<file path="src/rtl/qpi_sram_reader_if.sv">
// rtl/qpi_sram_reader_if.sv - readback byte stream and SRAM pin group of qpi_sram_reader
interface qpi_sram_reader_if;
  logic [7:0] data;
  logic       data_valid;
  logic       data_ready;
  logic       sram_cs;
  logic       sram_clock;
  logic [3:0] sram_sio_tdo;
  logic [3:0] sram_sio_oe;
  logic [3:0] sram_sio_tdi;

  modport master (
    output data, data_valid, sram_cs, sram_clock, sram_sio_tdo, sram_sio_oe,
    input  data_ready, sram_sio_tdi
  );

  modport slave (
    input  data, data_valid, sram_cs, sram_clock, sram_sio_tdo, sram_sio_oe,
    output data_ready, sram_sio_tdi
  );
endinterface

</file>
<file path="src/rtl/qpi_sram_reader.sv">
// rtl/qpi_sram_reader.sv - QPI read master: cmd/addr/dummy header, nibble capture, byte stream out
// Optional CS-low segmentation is enabled with the SRAM_READ_CS_SPLIT_EN macro.
module qpi_sram_reader #(
  parameter logic [7:0] READ_CMD   = 8'h03,
  parameter int         DUMMY_CLKS = 2
`ifdef SRAM_READ_CS_SPLIT_EN
  ,
  parameter int         MAX_BURST  = 1024
`endif
) (
  input  logic        clock,
  input  logic        reset_n,
  input  logic        start,
  input  logic [23:0] start_addr,
  input  logic [15:0] length,
  input  logic        abort,
  output logic        busy,
  output logic        done,
  qpi_sram_reader_if.master bus
);

  localparam logic [2:0] S_IDLE  = 3'd0;
  localparam logic [2:0] S_CMD   = 3'd1;
  localparam logic [2:0] S_ADDR  = 3'd2;
  localparam logic [2:0] S_DUMMY = 3'd3;
  localparam logic [2:0] S_READ  = 3'd4;
  localparam logic [2:0] S_CSHI  = 3'd5;
  localparam logic [2:0] S_DONE  = 3'd6;

  logic [2:0]  state_q, state_d;
  logic [7:0]  cnt_q, cnt_d;       // header nibble index, dummy period count, CSHI cycle count
  logic [15:0] rem_q, rem_d;       // bytes still to be read
  logic [23:0] addr_q, addr_d;     // address of the next byte to complete
  logic        lo_q, lo_d;         // 1 while the current READ period carries the low nibble
  logic [3:0]  hi_nib_q, hi_nib_d;
  logic        resume_q, resume_d; // CSHI is a segment break, not the end of the transfer
  logic        cs_q, cs_d;
  logic        sclk_q, sclk_d;
  logic [3:0]  tdo_q, tdo_d;
  logic [3:0]  oe_q, oe_d;
  logic        busy_q, busy_d;
  logic        done_q, done_d;
  logic [7:0]  data_q, data_d;
  logic        valid_q, valid_d;
`ifdef SRAM_READ_CS_SPLIT_EN
  logic [15:0] seg_q, seg_d;       // bytes completed in the current CS-low window
`endif

  // Nibble idx of the 8-nibble header {opcode, address}, most significant first.
  function automatic logic [3:0] hdr_nib(input logic [2:0] idx, input logic [23:0] a);
    logic [31:0] w;
    w = {READ_CMD, a} << {idx, 2'b00};
    return w[31:28];
  endfunction

  // Next-state, pin and stream logic; abort overrides everything outside IDLE/DONE.
  always_comb begin
    state_d  = state_q;
    cnt_d    = cnt_q;
    rem_d    = rem_q;
    addr_d   = addr_q;
    lo_d     = lo_q;
    hi_nib_d = hi_nib_q;
    resume_d = resume_q;
    cs_d     = cs_q;
    sclk_d   = sclk_q;
    tdo_d    = tdo_q;
    oe_d     = oe_q;
    busy_d   = busy_q;
    done_d   = 1'b0;
    data_d   = data_q;
    valid_d  = valid_q;
`ifdef SRAM_READ_CS_SPLIT_EN
    seg_d    = seg_q;
`endif

    if (valid_q && bus.data_ready) valid_d = 1'b0;

    case (state_q)
      S_IDLE: begin
        if (start) begin
          if (length != 16'd0) begin
            state_d  = S_CMD;
            cs_d     = 1'b0;
            sclk_d   = 1'b0;
            oe_d     = 4'hF;
            tdo_d    = hdr_nib(3'd0, start_addr);
            cnt_d    = 8'd0;
            rem_d    = length;
            addr_d   = start_addr;
            lo_d     = 1'b0;
            resume_d = 1'b0;
            busy_d   = 1'b1;
`ifdef SRAM_READ_CS_SPLIT_EN
            seg_d    = 16'd0;
`endif
          end else begin
            state_d = S_DONE;
            done_d  = 1'b1;
          end
        end
      end

      S_CMD, S_ADDR: begin
        if (!sclk_q) begin
          sclk_d = 1'b1;
        end else begin
          sclk_d = 1'b0;
          if (cnt_q == 8'd7) begin
            cnt_d   = 8'd0;
            oe_d    = 4'h0;
            tdo_d   = 4'h0;
            lo_d    = 1'b0;
            state_d = (DUMMY_CLKS == 0) ? S_READ : S_DUMMY;
          end else begin
            cnt_d = cnt_q + 8'd1;
            tdo_d = hdr_nib(cnt_q[2:0] + 3'd1, addr_q);
            if (cnt_q == 8'd1) state_d = S_ADDR;
          end
        end
      end

      S_DUMMY: begin
        if (!sclk_q) begin
          sclk_d = 1'b1;
        end else begin
          sclk_d = 1'b0;
          if (cnt_q == 8'(DUMMY_CLKS - 1)) begin
            cnt_d   = 8'd0;
            state_d = S_READ;
          end else begin
            cnt_d = cnt_q + 8'd1;
          end
        end
      end

      S_READ: begin
        if (!sclk_q) begin
          // A new byte only starts when the output register is free or being drained.
          if (lo_q || !valid_q || bus.data_ready) sclk_d = 1'b1;
        end else begin
          sclk_d = 1'b0;
          if (!lo_q) begin
            hi_nib_d = bus.sram_sio_tdi;
            lo_d     = 1'b1;
          end else begin
            data_d  = {hi_nib_q, bus.sram_sio_tdi};
            valid_d = 1'b1;
            lo_d    = 1'b0;
            rem_d   = rem_q - 16'd1;
            addr_d  = addr_q + 24'd1;
            if (rem_q == 16'd1) begin
              state_d  = S_CSHI;
              cs_d     = 1'b1;
              cnt_d    = 8'd0;
              resume_d = 1'b0;
            end
`ifdef SRAM_READ_CS_SPLIT_EN
            else if (seg_q == 16'(MAX_BURST - 1)) begin
              seg_d    = 16'd0;
              state_d  = S_CSHI;
              cs_d     = 1'b1;
              cnt_d    = 8'd0;
              resume_d = 1'b1;
            end else begin
              seg_d = seg_q + 16'd1;
            end
`endif
          end
        end
      end

      S_CSHI: begin
        if (cnt_q == 8'd1) begin
          if (resume_q) begin
            state_d  = S_CMD;
            cs_d     = 1'b0;
            sclk_d   = 1'b0;
            oe_d     = 4'hF;
            tdo_d    = hdr_nib(3'd0, addr_q);
            cnt_d    = 8'd0;
            lo_d     = 1'b0;
            resume_d = 1'b0;
          end else begin
            state_d = S_DONE;
            done_d  = 1'b1;
            busy_d  = 1'b0;
          end
        end else begin
          cnt_d = cnt_q + 8'd1;
        end
      end

      S_DONE: begin
        state_d = S_IDLE;
      end

      default: begin
        state_d = S_IDLE;
      end
    endcase

    // Abort: release the bus now, spend one cs-high cycle in CSHI, then DONE.
    if (abort && (state_q != S_IDLE) && (state_q != S_DONE)) begin
      state_d  = S_CSHI;
      cnt_d    = 8'd1;
      resume_d = 1'b0;
      cs_d     = 1'b1;
      sclk_d   = 1'b0;
      oe_d     = 4'h0;
      tdo_d    = 4'h0;
      valid_d  = 1'b0;
      lo_d     = 1'b0;
      done_d   = 1'b0;
      busy_d   = 1'b1;
    end
  end

  // State and output registers, asynchronously returned to the idle pin state.
  always_ff @(posedge clock or negedge reset_n) begin
    if (!reset_n) begin
      state_q  <= S_IDLE;
      cnt_q    <= 8'd0;
      rem_q    <= 16'd0;
      addr_q   <= 24'd0;
      lo_q     <= 1'b0;
      hi_nib_q <= 4'h0;
      resume_q <= 1'b0;
      cs_q     <= 1'b1;
      sclk_q   <= 1'b0;
      tdo_q    <= 4'h0;
      oe_q     <= 4'h0;
      busy_q   <= 1'b0;
      done_q   <= 1'b0;
      data_q   <= 8'h00;
      valid_q  <= 1'b0;
`ifdef SRAM_READ_CS_SPLIT_EN
      seg_q    <= 16'd0;
`endif
    end else begin
      state_q  <= state_d;
      cnt_q    <= cnt_d;
      rem_q    <= rem_d;
      addr_q   <= addr_d;
      lo_q     <= lo_d;
      hi_nib_q <= hi_nib_d;
      resume_q <= resume_d;
      cs_q     <= cs_d;
      sclk_q   <= sclk_d;
      tdo_q    <= tdo_d;
      oe_q     <= oe_d;
      busy_q   <= busy_d;
      done_q   <= done_d;
      data_q   <= data_d;
      valid_q  <= valid_d;
`ifdef SRAM_READ_CS_SPLIT_EN
      seg_q    <= seg_d;
`endif
    end
  end

  assign busy             = busy_q;
  assign done             = done_q;
  assign bus.data         = data_q;
  assign bus.data_valid   = valid_q;
  assign bus.sram_cs      = cs_q;
  assign bus.sram_clock   = sclk_q;
  assign bus.sram_sio_tdo = tdo_q;
  assign bus.sram_sio_oe  = oe_q;

endmodule

</file>
<file path="src/flat_wrapper.sv">
// flat-port wrapper written by rule: the top's interface ports become plain ports
module qpi_sram_reader_flat 
#(
  parameter logic [7:0] READ_CMD   = 8'h03,
  parameter int         DUMMY_CLKS = 2

)
  (clock, reset_n, start, start_addr, length, abort, busy, done, bus_data, bus_data_valid, bus_sram_cs, bus_sram_clock, bus_sram_sio_tdo, bus_sram_sio_oe, bus_data_ready, bus_sram_sio_tdi);
  qpi_sram_reader_if bus_i ();
  input  logic clock;
  input  logic reset_n;
  input  logic start;
  input  logic [23:0] start_addr;
  input  logic [15:0] length;
  input  logic abort;
  output logic busy;
  output logic done;
  output wire logic [$bits(bus_i.data)-1:0] bus_data;
  output wire logic [$bits(bus_i.data_valid)-1:0] bus_data_valid;
  output wire logic [$bits(bus_i.sram_cs)-1:0] bus_sram_cs;
  output wire logic [$bits(bus_i.sram_clock)-1:0] bus_sram_clock;
  output wire logic [$bits(bus_i.sram_sio_tdo)-1:0] bus_sram_sio_tdo;
  output wire logic [$bits(bus_i.sram_sio_oe)-1:0] bus_sram_sio_oe;
  input wire logic [$bits(bus_i.data_ready)-1:0] bus_data_ready;
  input wire logic [$bits(bus_i.sram_sio_tdi)-1:0] bus_sram_sio_tdi;
  assign bus_data = bus_i.data;
  assign bus_data_valid = bus_i.data_valid;
  assign bus_sram_cs = bus_i.sram_cs;
  assign bus_sram_clock = bus_i.sram_clock;
  assign bus_sram_sio_tdo = bus_i.sram_sio_tdo;
  assign bus_sram_sio_oe = bus_i.sram_sio_oe;
  assign bus_i.data_ready = bus_data_ready;
  assign bus_i.sram_sio_tdi = bus_sram_sio_tdi;
  qpi_sram_reader #(.READ_CMD(READ_CMD), .DUMMY_CLKS(DUMMY_CLKS)) u_core (.clock(clock), .reset_n(reset_n), .start(start), .start_addr(start_addr), .length(length), .abort(abort), .busy(busy), .done(done), .bus(bus_i));
endmodule
</file>
<file path="config.mk">
export PLATFORM = asap7
export DESIGN_NAME = qpi_sram_reader_flat
export DESIGN_NICKNAME = d
export VERILOG_FILES = /design/src/rtl/qpi_sram_reader_if.sv /design/src/rtl/qpi_sram_reader.sv /design/src/flat_wrapper.sv
export SDC_FILE = /design/constraint.sdc
export NUM_CORES = 1
export LEC_CHECK = 0
export BUFFER_PORTS_ARGS = -buffer_cell BUFx2_ASAP7_75t_R
export CAP_MARGIN = 30
export CORE_MARGIN = 1.2
export CORE_UTILIZATION = 38
export CORNER = WC
export CTS_BUF_LIST = BUFx4_ASAP7_75t_R BUFx8_ASAP7_75t_R
export DETAILED_ROUTE_END_ITERATION = 10
export MAX_ROUTING_LAYER = M5
export SYNTH_ARGS = -nofsm -noshare
export SYNTH_HDL_FRONTEND = slang
export SYNTH_SLANG_ARGS = --single-unit
export TNS_END_PERCENT = 100
</file>
<file path="constraint.sdc">
# times in ps, capacitances in fF
create_clock -name clock -period 885 [get_ports clock]
set_input_delay 132.75 -clock clock [delete_from_list [all_inputs] [get_ports clock]]
set_output_delay 132.75 -clock clock [all_outputs]
set_load 2 [all_outputs]
</file>
==> results of run 1 <==
## layout make-up
type	instances	area, um^2
Inverter	55	2.41
Sequential cell	74	28.1
Multi-Input combinational cell	400	41.5
Tie cell	74	3.24
Tap cell	102	2.97
Timing Repair Buffer	77	5.72
Clock inverter	6	0.525
Fill cell	1040	107
Clock buffer	9	0.919
## worst reg2reg max path: cells and delay by family (launching register included)
| kind | cells | stage delay [ps] |
|---|---|---|
| AO/OA/AOI/OAI | 2 | 89 |
| buffers and inverters | 1 | 109 |
| AND/OR/NAND/NOR | 3 | 282 |
| flip-flops | 1 | 160 |
## registers in the layout, indices dropped and copies added (netlist names)
| name | count |
|---|---|
| u_core.addr_q | 24 |
| u_core.bus.data | 8 |
| u_core.bus.data_valid | 1 |
| u_core.bus.sram_clock | 1 |
| u_core.bus.sram_cs | 1 |
| u_core.bus.sram_sio_oe | 1 |
| u_core.bus.sram_sio_tdo | 4 |
| u_core.busy | 1 |
| u_core.cnt_q | 8 |
| u_core.done | 1 |
| u_core.hi_nib_q | 4 |
| u_core.lo_q | 1 |
| u_core.rem_q | 16 |
| u_core.state_q | 3 |
## routing by layer
layer / wire, um / vias up / track usage
M7: 0 / - / -
M6: 0 / 0 / -
M5: 69 / 0 / 0.0233
M4: 135 / 59 / 0.0183
M3: 840 / 346 / 0.149
M2: 703 / 3420 / 0.192
M1: - / 2223 / -
## through the flow
step                      setup slack, ps  cells   util  total power [mW]  hold slack, ps
after floorplan                       351    644      -             0.388            78.8
after detailed placement              233    782  0.435             0.421            84.6
after global placement                254    782  0.435             0.418            81.8
after global routing                  203    797  0.443             0.488            36.1
after CTS                             226    797  0.443             0.468            40.0
final                                 216    797  0.443             0.468            39.9
## worst max path at each step
stage | depth (start not counted) | end
after detailed placement | 6 | u_core.bus.sram_sio_tdo[1]
after global placement | 6 | u_core.bus.sram_sio_tdo[0]
final | 6 | u_core.bus.sram_sio_tdo[1]
after floorplan | 7 | u_core.cnt_q[3]
after global routing | 6 | u_core.bus.sram_sio_tdo[1]
after CTS | 6 | u_core.bus.sram_sio_tdo[1]
## cells by family after synthesis
kind of cell    count (synthesis)
buf+inv                        96
simple gates                  178
other cells                     1
compound gates                219
xor+xnor                        3
flops                          74
## Yosys cell counts
| master | number |
|---|---|
| DFFASRHQNx1 | 74 |
| AO21x1 | 63 |
| INVx1 | 55 |
| OA21x2 | 44 |
| NAND2x1 | 34 |
| AND3x1 | 33 |
| BUFx2 | 32 |
| AOI21x1 | 31 |
| OR3x1 | 26 |
| OAI22x1 | 24 |
| AND4x1 | 19 |
| NOR2x1 | 19 |
| OA211x2 | 18 |
| AND2x2 | 17 |
| OAI21x1 | 10 |
| OR2x2 | 9 |
| AO32x1 | 7 |
| AOI22x1 | 7 |
| OR4x1 | 6 |
| AND5x1 | 5 |
| AO22x1 | 5 |
| BUFx3 | 5 |
| OR5x1 | 4 |
| AO22x2 | 3 |
| BUFx6f | 3 |
| AOI211x1 | 2 |
| NOR3x1 | 2 |
| XNOR2x2 | 2 |
| AND2x4 | 1 |
| AO211x2 | 1 |
| AO21x2 | 1 |
| AO221x1 | 1 |
| BUFx4f | 1 |
| NAND2x2 | 1 |
| OA22x2 | 1 |
| OA33x2 | 1 |
| OR2x4 | 1 |
| OR4x2 | 1 |
| TIEHIx1 | 1 |
| XOR2x2 | 1 |
## where the power goes
group	internal, mW	leakage (nW)	switching (mW)	total (mW)
Sequential	0.119	167	0.0439	0.163
Clock	0.0171	23.3	0.0300	0.0472
Combinational	0.125	620	0.133	0.258
Total	0.261	810	0.207	0.468
==> results.md, run 1 <==
* Simple-gate share of the synthesized area at 0.219
* Buffers and inverters on the worst path at 1
* Fin crit share at 0.756
* Dpl cell area at 83.8 um^2
* Initial Utilization at 0.391
* Die W at 16.5 um
* Pwr/cell area at 5490 nW/um^2
* Register area share after synthesis at 0.373
* Cells after synthesis at 571
* Row cnt at 51
* Io pins at 70
* Unrepaired setup endpoints after global routing: false
* Core area at 193 um^2
* Drt drc at 0
* Global-route wire length before repair at 2760 um
* Compound-cell area share of the yosys netlist at 0.325
* Area delta synth->final at 13.3%
* Clock-pin slew on the worst setup and hold paths at 39 ps
* Hpwl dp at 1270 um
* Number of DRC markers in iteration 0 at 200
* Cts repair resizes at 0
* Register bit total from synthesis at 74
* Peak VDD IR at 1.73 mV
* WL/cell at 2.19 um
* Total GRT Usage at 0.102
* Yosys top cell by area: DFFASRHQNx1
* N_diodes at 0
* Leak pwr at 810 nW
* Most frequent cells in the layout: BUFx2 (74), DFFASRHQNx1 (74), TIEHIx1 (74), AO21x1 (62), INVx1 (55)
* Critical path capture point type: register
* Synth top area share at 0.373
* # setup viols final at 0
* Worst-skew pair later-pin latency at 95 ps
* FF-to-FF End: u_core.bus.sram_sio_tdo[1]
* Startpoint types: register
* Largest delay contributor family on the critical path: simple AND/OR/NAND/NOR gates
* Post CTS Setup Buffer Count at 0
* Final setup TNS at 0 ps
* Fin. Hold Viols at 0
* Largest family of logic cells by synthesized area: compound AO/OA/AOI/OAI gates
* Warnings, synthesis at 1
* Adder-cell share of the synthesized area at 0
* CP Launch Point: u_core.cnt_q[0]
* Reg2Reg Depth at 6
* Final ANT Viol Nets at 0
* Status: finished clean
* Clk sinks at 74
* Pin slew with the least headroom to its limit at 285 ps
* Synthesized area per cell at 0.132 um^2
* Clk root buf: BUFx4
* XOR/XNOR Fraction of Synth Area at 0.00639
* Req. time, crit path at 950 ps
* Tmin final at 669 ps
* Fmax at 1490 MHz
* CP peak stage delay at 160 ps
* CTS hold repair buffers at 0
* GPL Wtd Cong at 0.635
* Nets at 740
* Slew Limit Fails at 0
* Top cell by count, worst path: AND4x1
* R2R Setup Slk at 216 ps
* Global route total overflow at 0
* Slew headroom at 0.108
* Crit path max fanout at 14
* WL final at 1750 um
* Max Root-Sink Buffers at 2
* Pin count of the biggest net entering global routing at 68
* Die Area at 271 um^2
* CTS tree: done
* Vias per inst at 7.59
* Port Buf Inserts at 69
* Crit-path slowest cell: DFFASRHQNx1
* Setup Crit Path Kind: register to register
* Finished Cell Area at 85.3 um^2
* Final Skew at 7.44 ps
* Ratio of cells with drive above 1 in the final layout at 0.281
* CTS H-tree depth at 3
* Main area contributors after synthesis: DFFASRHQNx1 (37%), AO21x1 (7.3%), OA21x2 (6.0%)
* Number of global-route vias before repair at 5386
* Die Ht at 16.5 um
* Hold/Removal Path Class: input pin to asynchronous set/reset pin
* Post-synth cell types at 40
* Worst path arrival time at 734 ps
* Critical path, cell by cell: INVx1 -> AND4x1 -> OA21x2 -> AND4x1 -> AND4x1 -> AO21x1
* Pre-Repair DR Iteration Count at 4
* Synthesized area at 75.3 um^2
* Num CTS Buffers at 9
* Maxcap violations at 0
* Detailed-route via count at 6048
* Reg2Reg Launch Point: u_core.cnt_q[0]
Power figures use the tool's default switching activity.
==> run 2: changes to the inputs <==
clock period = 610 ps   (was 885 ps; I/O delays follow)
==> results.md, run 2 (same netlist as run 1, synthesis figures left out) <==
* Req. time, crit path at 676 ps (was 950 ps)
* Final ANT Viol Nets at 0 (unchanged)
* Top cell by count, worst path: AND4x1 (unchanged)
* Area of the multi-input gates at 41.5 um^2 (unchanged)
* Crit-path slowest cell: DFFASRHQNx1 (unchanged)
* Drt drc at 0 (unchanged)
* Pin count of the biggest net entering global routing at 68 (unchanged)
* Hpwl dp at 1320 um (was 1270 um)
* Area delta synth->final at 15.5% (was 13.3%)
* Die W at 16.5 um (unchanged)
* CTS tree: done (unchanged)
* Final setup TNS at 0 ps (unchanged)
* Final Skew at 6.84 ps (was 7.44 ps)
* Pin slew with the least headroom to its limit at 233 ps (was 285 ps)
* CTS hold repair buffers at 0 (unchanged)
* CTS H-tree depth at 3 (unchanged)
* Total power at 0.695 mW (was 0.468 mW)
* Initial Utilization at 0.391 (unchanged)
* N_diodes at 0 (unchanged)
* Nets at 755 (was 740)
* WL/cell at 2.21 um (was 2.19 um)
* Core area at 193 um^2 (unchanged)
* # setup viols final at 0 (unchanged)
* Maxcap violations at 0 (unchanged)
* Crit path max fanout at 9 (was 14)
* Gr busiest metal: M2 (unchanged)
* Pre-Repair DR Iteration Count at 4 (unchanged)
* Largest regs: u_core.addr_q (24), u_core.rem_q (16) (unchanged)
* Clk root buf: BUFx4 (unchanged)
* Fillers at 1015 (was 1040)
* Fmax at 1810 MHz (was 1490 MHz)
* Non-Filler Instances at 813 (was 797)
* Tmin final at 554 ps (was 669 ps)
* Num CTS Buffers at 9 (unchanged)
* Port Buf Inserts at 69 (unchanged)
* Slew Limit Fails at 0 (unchanged)
* GR Util M2 at 0.197 (was 0.192)
* WL final at 1800 um (was 1750 um)
* Worst path arrival time at 620 ps (was 734 ps)
* Worst hold margin at 21.5 ps (was 39.9 ps)
* Clk sinks at 74 (unchanged)
* Critical path capture point type: register (unchanged)
* GPL Wtd Cong at 0.653 (was 0.635)
* Fin crit share at 0.908 (was 0.756)
* Vias per inst at 7.53 (was 7.59)
* Setup ws final at 56.1 ps (was 216 ps)
* Total GRT Usage at 0.106 (was 0.102)
* Dpl cell area at 85.2 um^2 (was 83.8 um^2)
* Setup Crit Path Kind: register to register (unchanged)
* Slew headroom at 0.271 (was 0.108)
* Die Ht at 16.5 um (unchanged)
* Global route total overflow at 0 (unchanged)
* Clock-pin slew on the worst setup and hold paths at 39 ps (about the same)
* Die Area at 271 um^2 (unchanged)
* Post CTS Setup Buffer Count at 0 (unchanged)
* Placed cells at 797 (was 782)
* Row cnt at 51 (unchanged)
* Hold/Removal Path Class: input pin to register (was input pin to asynchronous set/reset pin)
* Peak VDD IR at 2.18 mV (was 1.73 mV)
* Number of DRC markers in iteration 0 at 122 (was 200)
* Leak pwr at 846 nW (was 810 nW)
* Pwr/cell area at 7990 nW/um^2 (was 5490 nW/um^2)
* Commonest non-fill, non-tap cell in the layout: BUFx2
* Max reg flops at 24 (unchanged)
* Status: finished clean (unchanged)
* Fin. Hold Viols at 0 (unchanged)
* Startpoint types: register (unchanged)
* Most frequent cells in the layout: BUFx2 (83), DFFASRHQNx1 (74), TIEHIx1 (74), AO21x1 (62), INVx1 (55) (was BUFx2 (74), DFFASRHQNx1 (74), TIEHIx1 (74), AO21x1 (62), INVx1 (55))
* Number of global-route vias before repair at 5722 (was 5386)
* Final Util at 0.451 (was 0.443)
* Detailed-route via count at 6121 (was 6048)
* Register with the most flip-flops: u_core.addr_q (unchanged)
* M3 Use GR at 0.158 (was 0.149)
* Unrepaired setup endpoints after global routing: false (unchanged)
* Max Root-Sink Buffers at 2 (unchanged)
* CP peak stage delay at 141 ps (was 160 ps)
* Io pins at 70 (unchanged)
* Global-route wire length before repair at 2880 um (was 2760 um)
* Critical path, cell by cell: BUFx2 -> NAND2x1 -> OA33x2 -> OA21x2 -> AND4x1 -> AND4x1 -> AO21x1 (was INVx1 -> AND4x1 -> OA21x2 -> AND4x1 -> AND4x1 -> AO21x1)
* Ratio of cells with drive above 1 in the final layout at 0.297 (was 0.281)
* Sequential cell area at 28.1 um^2 (unchanged)
* Placement Setup Slack at 60.5 ps (was 233 ps)
* Worst-skew pair later-pin latency at 95 ps (about the same)
* M4 usage in global routing at 0.0202 (was 0.0183)
* Cts repair resizes at 0 (unchanged)
* Finished Cell Area at 86.9 um^2 (was 85.3 um^2)
==> run 2: changes by cell type in the layout (fill, tap and decap cells not counted), sizes merged <==
cell and delta:
INV -1, BUF +17
==> run 2: metal layers <==
metal,routed length [um],vias to the layer above,part of all wire
M6,0,0,0
M4,144,57,0.080
M3,855,341,0.48
M2,727,3469,0.40
M1,-,2254,-
M5,69,0,0.038
M7,0,-,0
==> run 2: cell type report <==
| cell class | instances | area share |
|---|---|---|
| clock buffers | 11 | 0.0146 |
| clock inverters | 5 | 0.00520 |
| inverters | 55 | 0.0277 |
| multi-input cells | 400 | 0.477 |
| flip-flops and latches | 74 | 0.323 |
| well taps | 102 | 0.0342 |
| tie cells | 74 | 0.0372 |
| repair buffers | 92 | 0.0814 |
==> run 2: final timing paths <==
path | start | to | slack [ps] | cells past startpoint
hold reg to reg | u_core.rem_q[10] | u_core.rem_q[10] | 83 | 1
min in group asynchronous | reset_n | u_core.bus.data[4] | 25 | 1
hold / removal | start_addr[13] | u_core.addr_q[13] | 21 | 3
max in group asynchronous | reset_n | u_core.hi_nib_q[3] | 436 | 2
setup reg to reg | u_core.state_q[0] | u_core.bus.sram_sio_tdo[1] | 56 | 7
setup / recovery | u_core.state_q[0] | u_core.bus.sram_sio_tdo[1] | 56 | 7
==> run 2: worst max-delay path: cells and delay by family (launching register included) <==
kind | cells | cell delay (ps)
compound gates | 3 | 124
simple gates | 3 | 201
buf+inv | 1 | 58
flops | 1 | 141
==> run 2: report_power, final <==
part           switching [mW]  total [mW]  internal (mW)
clock                  0.0441      0.0770         0.0329
combinational           0.204       0.390          0.185
sequential             0.0553       0.228          0.172
total                   0.303       0.695          0.390
==> run 3: changes to the inputs <==
ABC_AREA = 1   (was default)
TNS_END_PERCENT = default   (was 100)
==> results.md, run 3 <==
* Slew headroom at 0.319 (was 0.271)
* Final setup TNS at 0 ps (unchanged)
* Peak VDD IR at 1.89 mV (was 2.18 mV)
* Global route total overflow at 0 (unchanged)
* Initial Utilization at 0.391 (about the same)
* Fin. Hold Viols at 0 (unchanged)
* Pwr/cell area at 8000 nW/um^2 (was 7990 nW/um^2)
* Die Area at 310 um^2 (was 271 um^2)
* Register bit total from synthesis at 74 (unchanged)
* Number of global-route vias before repair at 5952 (was 5722)
* Synthesized area at 87.8 um^2 (was 75.3 um^2)
* Maxcap violations at 0 (unchanged)
* Synthesized area per cell at 0.125 um^2 (was 0.132 um^2)
* Fillers at 1270 (was 1015)
* Register area share after synthesis at 0.320 (was 0.373)
* Worst path arrival time at 608 ps (was 620 ps)
* # setup viols final at 0 (unchanged)
* Crit-path slowest cell: DFFASRHQNx1 (unchanged)
* Slew Limit Fails at 0 (unchanged)
* Cells after synthesis at 704 (was 571)
* WL/cell at 1.88 um (was 2.21 um)
* Tmin final at 541 ps (was 554 ps)
* Setup Crit Path Kind: register to register (unchanged)
* Pre-Repair DR Iteration Count at 2 (was 4)
* Ys async rst share at 1.00 (unchanged)
* Area delta synth->final at 12.8% (was 15.5%)
* Global-route wire length before repair at 2920 um (was 2880 um)
* Vias per inst at 6.48 (was 7.53)
* Leak pwr at 915 nW (was 846 nW)
* Most frequent cells in the layout: NAND2x1 (113), OAI21x1 (102), INVx1 (99), DFFASRHQNx1 (74), TIEHIx1 (74) (was BUFx2 (83), DFFASRHQNx1 (74), TIEHIx1 (74), AO21x1 (62), INVx1 (55))
* Req. time, crit path at 677 ps (was 676 ps)
* Final ANT Viol Nets at 0 (unchanged)
* Clock-pin slew on the worst setup and hold paths at 41 ps (was 39 ps)
* Worst-skew pair later-pin latency at 95 ps (about the same)
* Critical path, cell by cell: AND2x4 -> NAND2x2 -> NOR2x2 -> NAND3x2 -> NAND3x1 -> BUFx5 -> OR2x2 -> OAI21x1 (was BUFx2 -> NAND2x1 -> OA33x2 -> OA21x2 -> AND4x1 -> AND4x1 -> AO21x1)
* N_diodes at 0 (unchanged)
* WL final at 1790 um (was 1800 um)
* Max Root-Sink Buffers at 2 (unchanged)
* Status: finished clean (unchanged)
* Sequential cell area at 28.1 um^2 (unchanged)
* Placement Setup Slack at 72.4 ps (was 60.5 ps)
* GPL Wtd Cong at 0.610 (was 0.653)
* Setup ws final at 69.3 ps (was 56.1 ps)
* Wire length on M2 at 774 um (was 727 um)
* Nets at 888 (was 755)
* Core area at 225 um^2 (was 193 um^2)
* Post CTS Setup Buffer Count at 0 (unchanged)
* Clk sinks at 74 (unchanged)
* Area of the multi-input gates at 52.1 um^2 (was 41.5 um^2)
* Pin count of the biggest net entering global routing at 44 (was 68)
* Largest delay contributor family on the critical path: simple AND/OR/NAND/NOR gates (unchanged)
* Total power at 0.792 mW (was 0.695 mW)
* Hold/Removal Path Class: input pin to register (unchanged)
* CTS tree: done (unchanged)
* Die Ht at 17.6 um (was 16.5 um)
* Top cell types by occurrence after synthesis: NAND2x1 (113), OAI21x1 (102), INVx1 (100) (was DFFASRHQNx1 (74), AO21x1 (63), INVx1 (55))
* Row cnt at 55 (was 51)
* Crit path max fanout at 27 (was 9)
* Clk root buf: BUFx4 (unchanged)
* Post-synth cell types at 30 (was 40)
* Detailed-route via count at 6185 (was 6121)
* Register with the most flip-flops: u_core.addr_q (unchanged)
* Max reg flops at 24 (unchanged)
* Commonest non-fill, non-tap cell in the layout: NAND2x1 (was BUFx2)
* CTS H-tree depth at 3 (unchanged)
* Final Skew at 7.30 ps (was 6.84 ps)
* Warnings, synthesis at 1 (unchanged)
* Unrepaired setup endpoints after global routing: false (unchanged)
* Die W at 17.6 um (was 16.5 um)
* Num CTS Buffers at 9 (unchanged)
* Buffers and inverters on the worst path at 1 (unchanged)
* Hpwl dp at 1390 um (was 1320 um)
* Pin slew with the least headroom to its limit at 218 ps (was 233 ps)
* Fmax at 1850 MHz (was 1810 MHz)
* WL M4 at 99 um (was 144 um)
* M3 WL at 860 um (was 855 um)
* Io pins at 70 (unchanged)
* Most frequent cell after synthesis: NAND2x1 (was DFFASRHQNx1)
* Synth top area share at 0.320 (was 0.373)
* Critical path capture point type: register (unchanged)
* Number of DRC markers in iteration 0 at 56 (was 122)
* Port Buf Inserts at 69 (unchanged)
* CP peak stage delay at 139 ps (was 141 ps)
* Total GRT Usage at 0.0954 (was 0.106)
* Fin crit share at 0.886 (was 0.908)
* Cts repair resizes at 0 (unchanged)
* Final Util at 0.441 (was 0.451)
* Drt drc at 0 (unchanged)
* Largest regs: u_core.addr_q (24), u_core.rem_q (16) (unchanged)
* Yosys top cell by area: DFFASRHQNx1 (unchanged)
* Ratio of cells with drive above 1 in the final layout at 0.213 (was 0.297)
* Primary FF master, synth: DFFASRHQNx1 (unchanged)
* Startpoint types: register (unchanged)
* CTS hold repair buffers at 0 (unchanged)
* R2R Setup Slk at 69 ps (was 56 ps)
* Main area contributors after synthesis: DFFASRHQNx1 (32%), OAI21x1 (14%), NAND2x1 (11%) (was DFFASRHQNx1 (37%), AO21x1 (7.3%), OA21x2 (6.0%))
-- run 3: cell count changes after synthesis, moves of 24 or more --
cell | before | now
AND3x1 | 33 | 9
AO21x1 | 63 | 37
INVx1 | 55 | 100
NAND2x1 | 34 | 113
NOR2x1 | 19 | 70
OAI21x1 | 10 | 102
-- run 3: metrics by stage --
stage	cells	hold WS, ps	instance area [um^2]
floorplan	777	48.7	91.0
global placement	938	83.0	97.4
detailed placement	938	83.3	97.4
CTS	954	18.0	99.0
global route	954	14.1	99.0
finish	954	22.0	99.0
-- run 3: layout make-up --
type	count	share of cell area
Timing Repair Buffer	80	0.0624
Clock inverter	6	0.00501
Clock buffer	10	0.0110
Multi-Input combinational cell	496	0.526
Tie cell	74	0.0327
Inverter	104	0.0467
Sequential cell	74	0.283
Tap cell	110	0.0324
-- run 3: kinds of logic after synthesis --
logic type,share of synthesized area
AOI/OAI and AO/OA,0.280
xor gates and xnor gates,0.0238
buffers and inverters,0.0862
DFF,0.320
other,0.000498
and+or+nand+nor,0.290
-- run 3: worst paths after layout --
path                                     startpoint                  to  cells past startpoint
worst max-delay path              u_core.state_q[1]     u_core.rem_q[7]                      8
worst min-delay path            bus_sram_sio_tdi[2]  u_core.hi_nib_q[2]                      2
worst max register to register    u_core.state_q[1]     u_core.rem_q[7]                      8
worst min register to register          u_core.busy         u_core.busy                      1
max in group asynchronous                   reset_n     u_core.rem_q[6]                      2
min in group asynchronous                   reset_n   u_core.addr_q[23]                      1
-- run 3: per-layer routing --
layer  up-vias  share of wire  GRT usage
M1        2464              -          -
M2        3444           0.43      0.177
M3         225           0.48      0.146
M4          52          0.055     0.0121
M5           0          0.032     0.0225
M6           0              0          -
M7           -              0          -
-- run 3: report_power, final --
| group | internal [mW] | switching (mW) |
|---|---|---|
| Clock | 0.0289 | 0.0436 |
| Sequential | 0.169 | 0.0538 |
| Combinational | 0.195 | 0.301 |
| Total | 0.393 | 0.398 |
-- run 3: worst reg2reg max path: stages (launching register included) --
cell	delay, ps
DFFASRHQNx1	139
AND2x4	60
NAND2x2	41
NOR2x2	35
NAND3x2	55
NAND3x1	36
BUFx5	72
OR2x2	58
OAI21x1	18
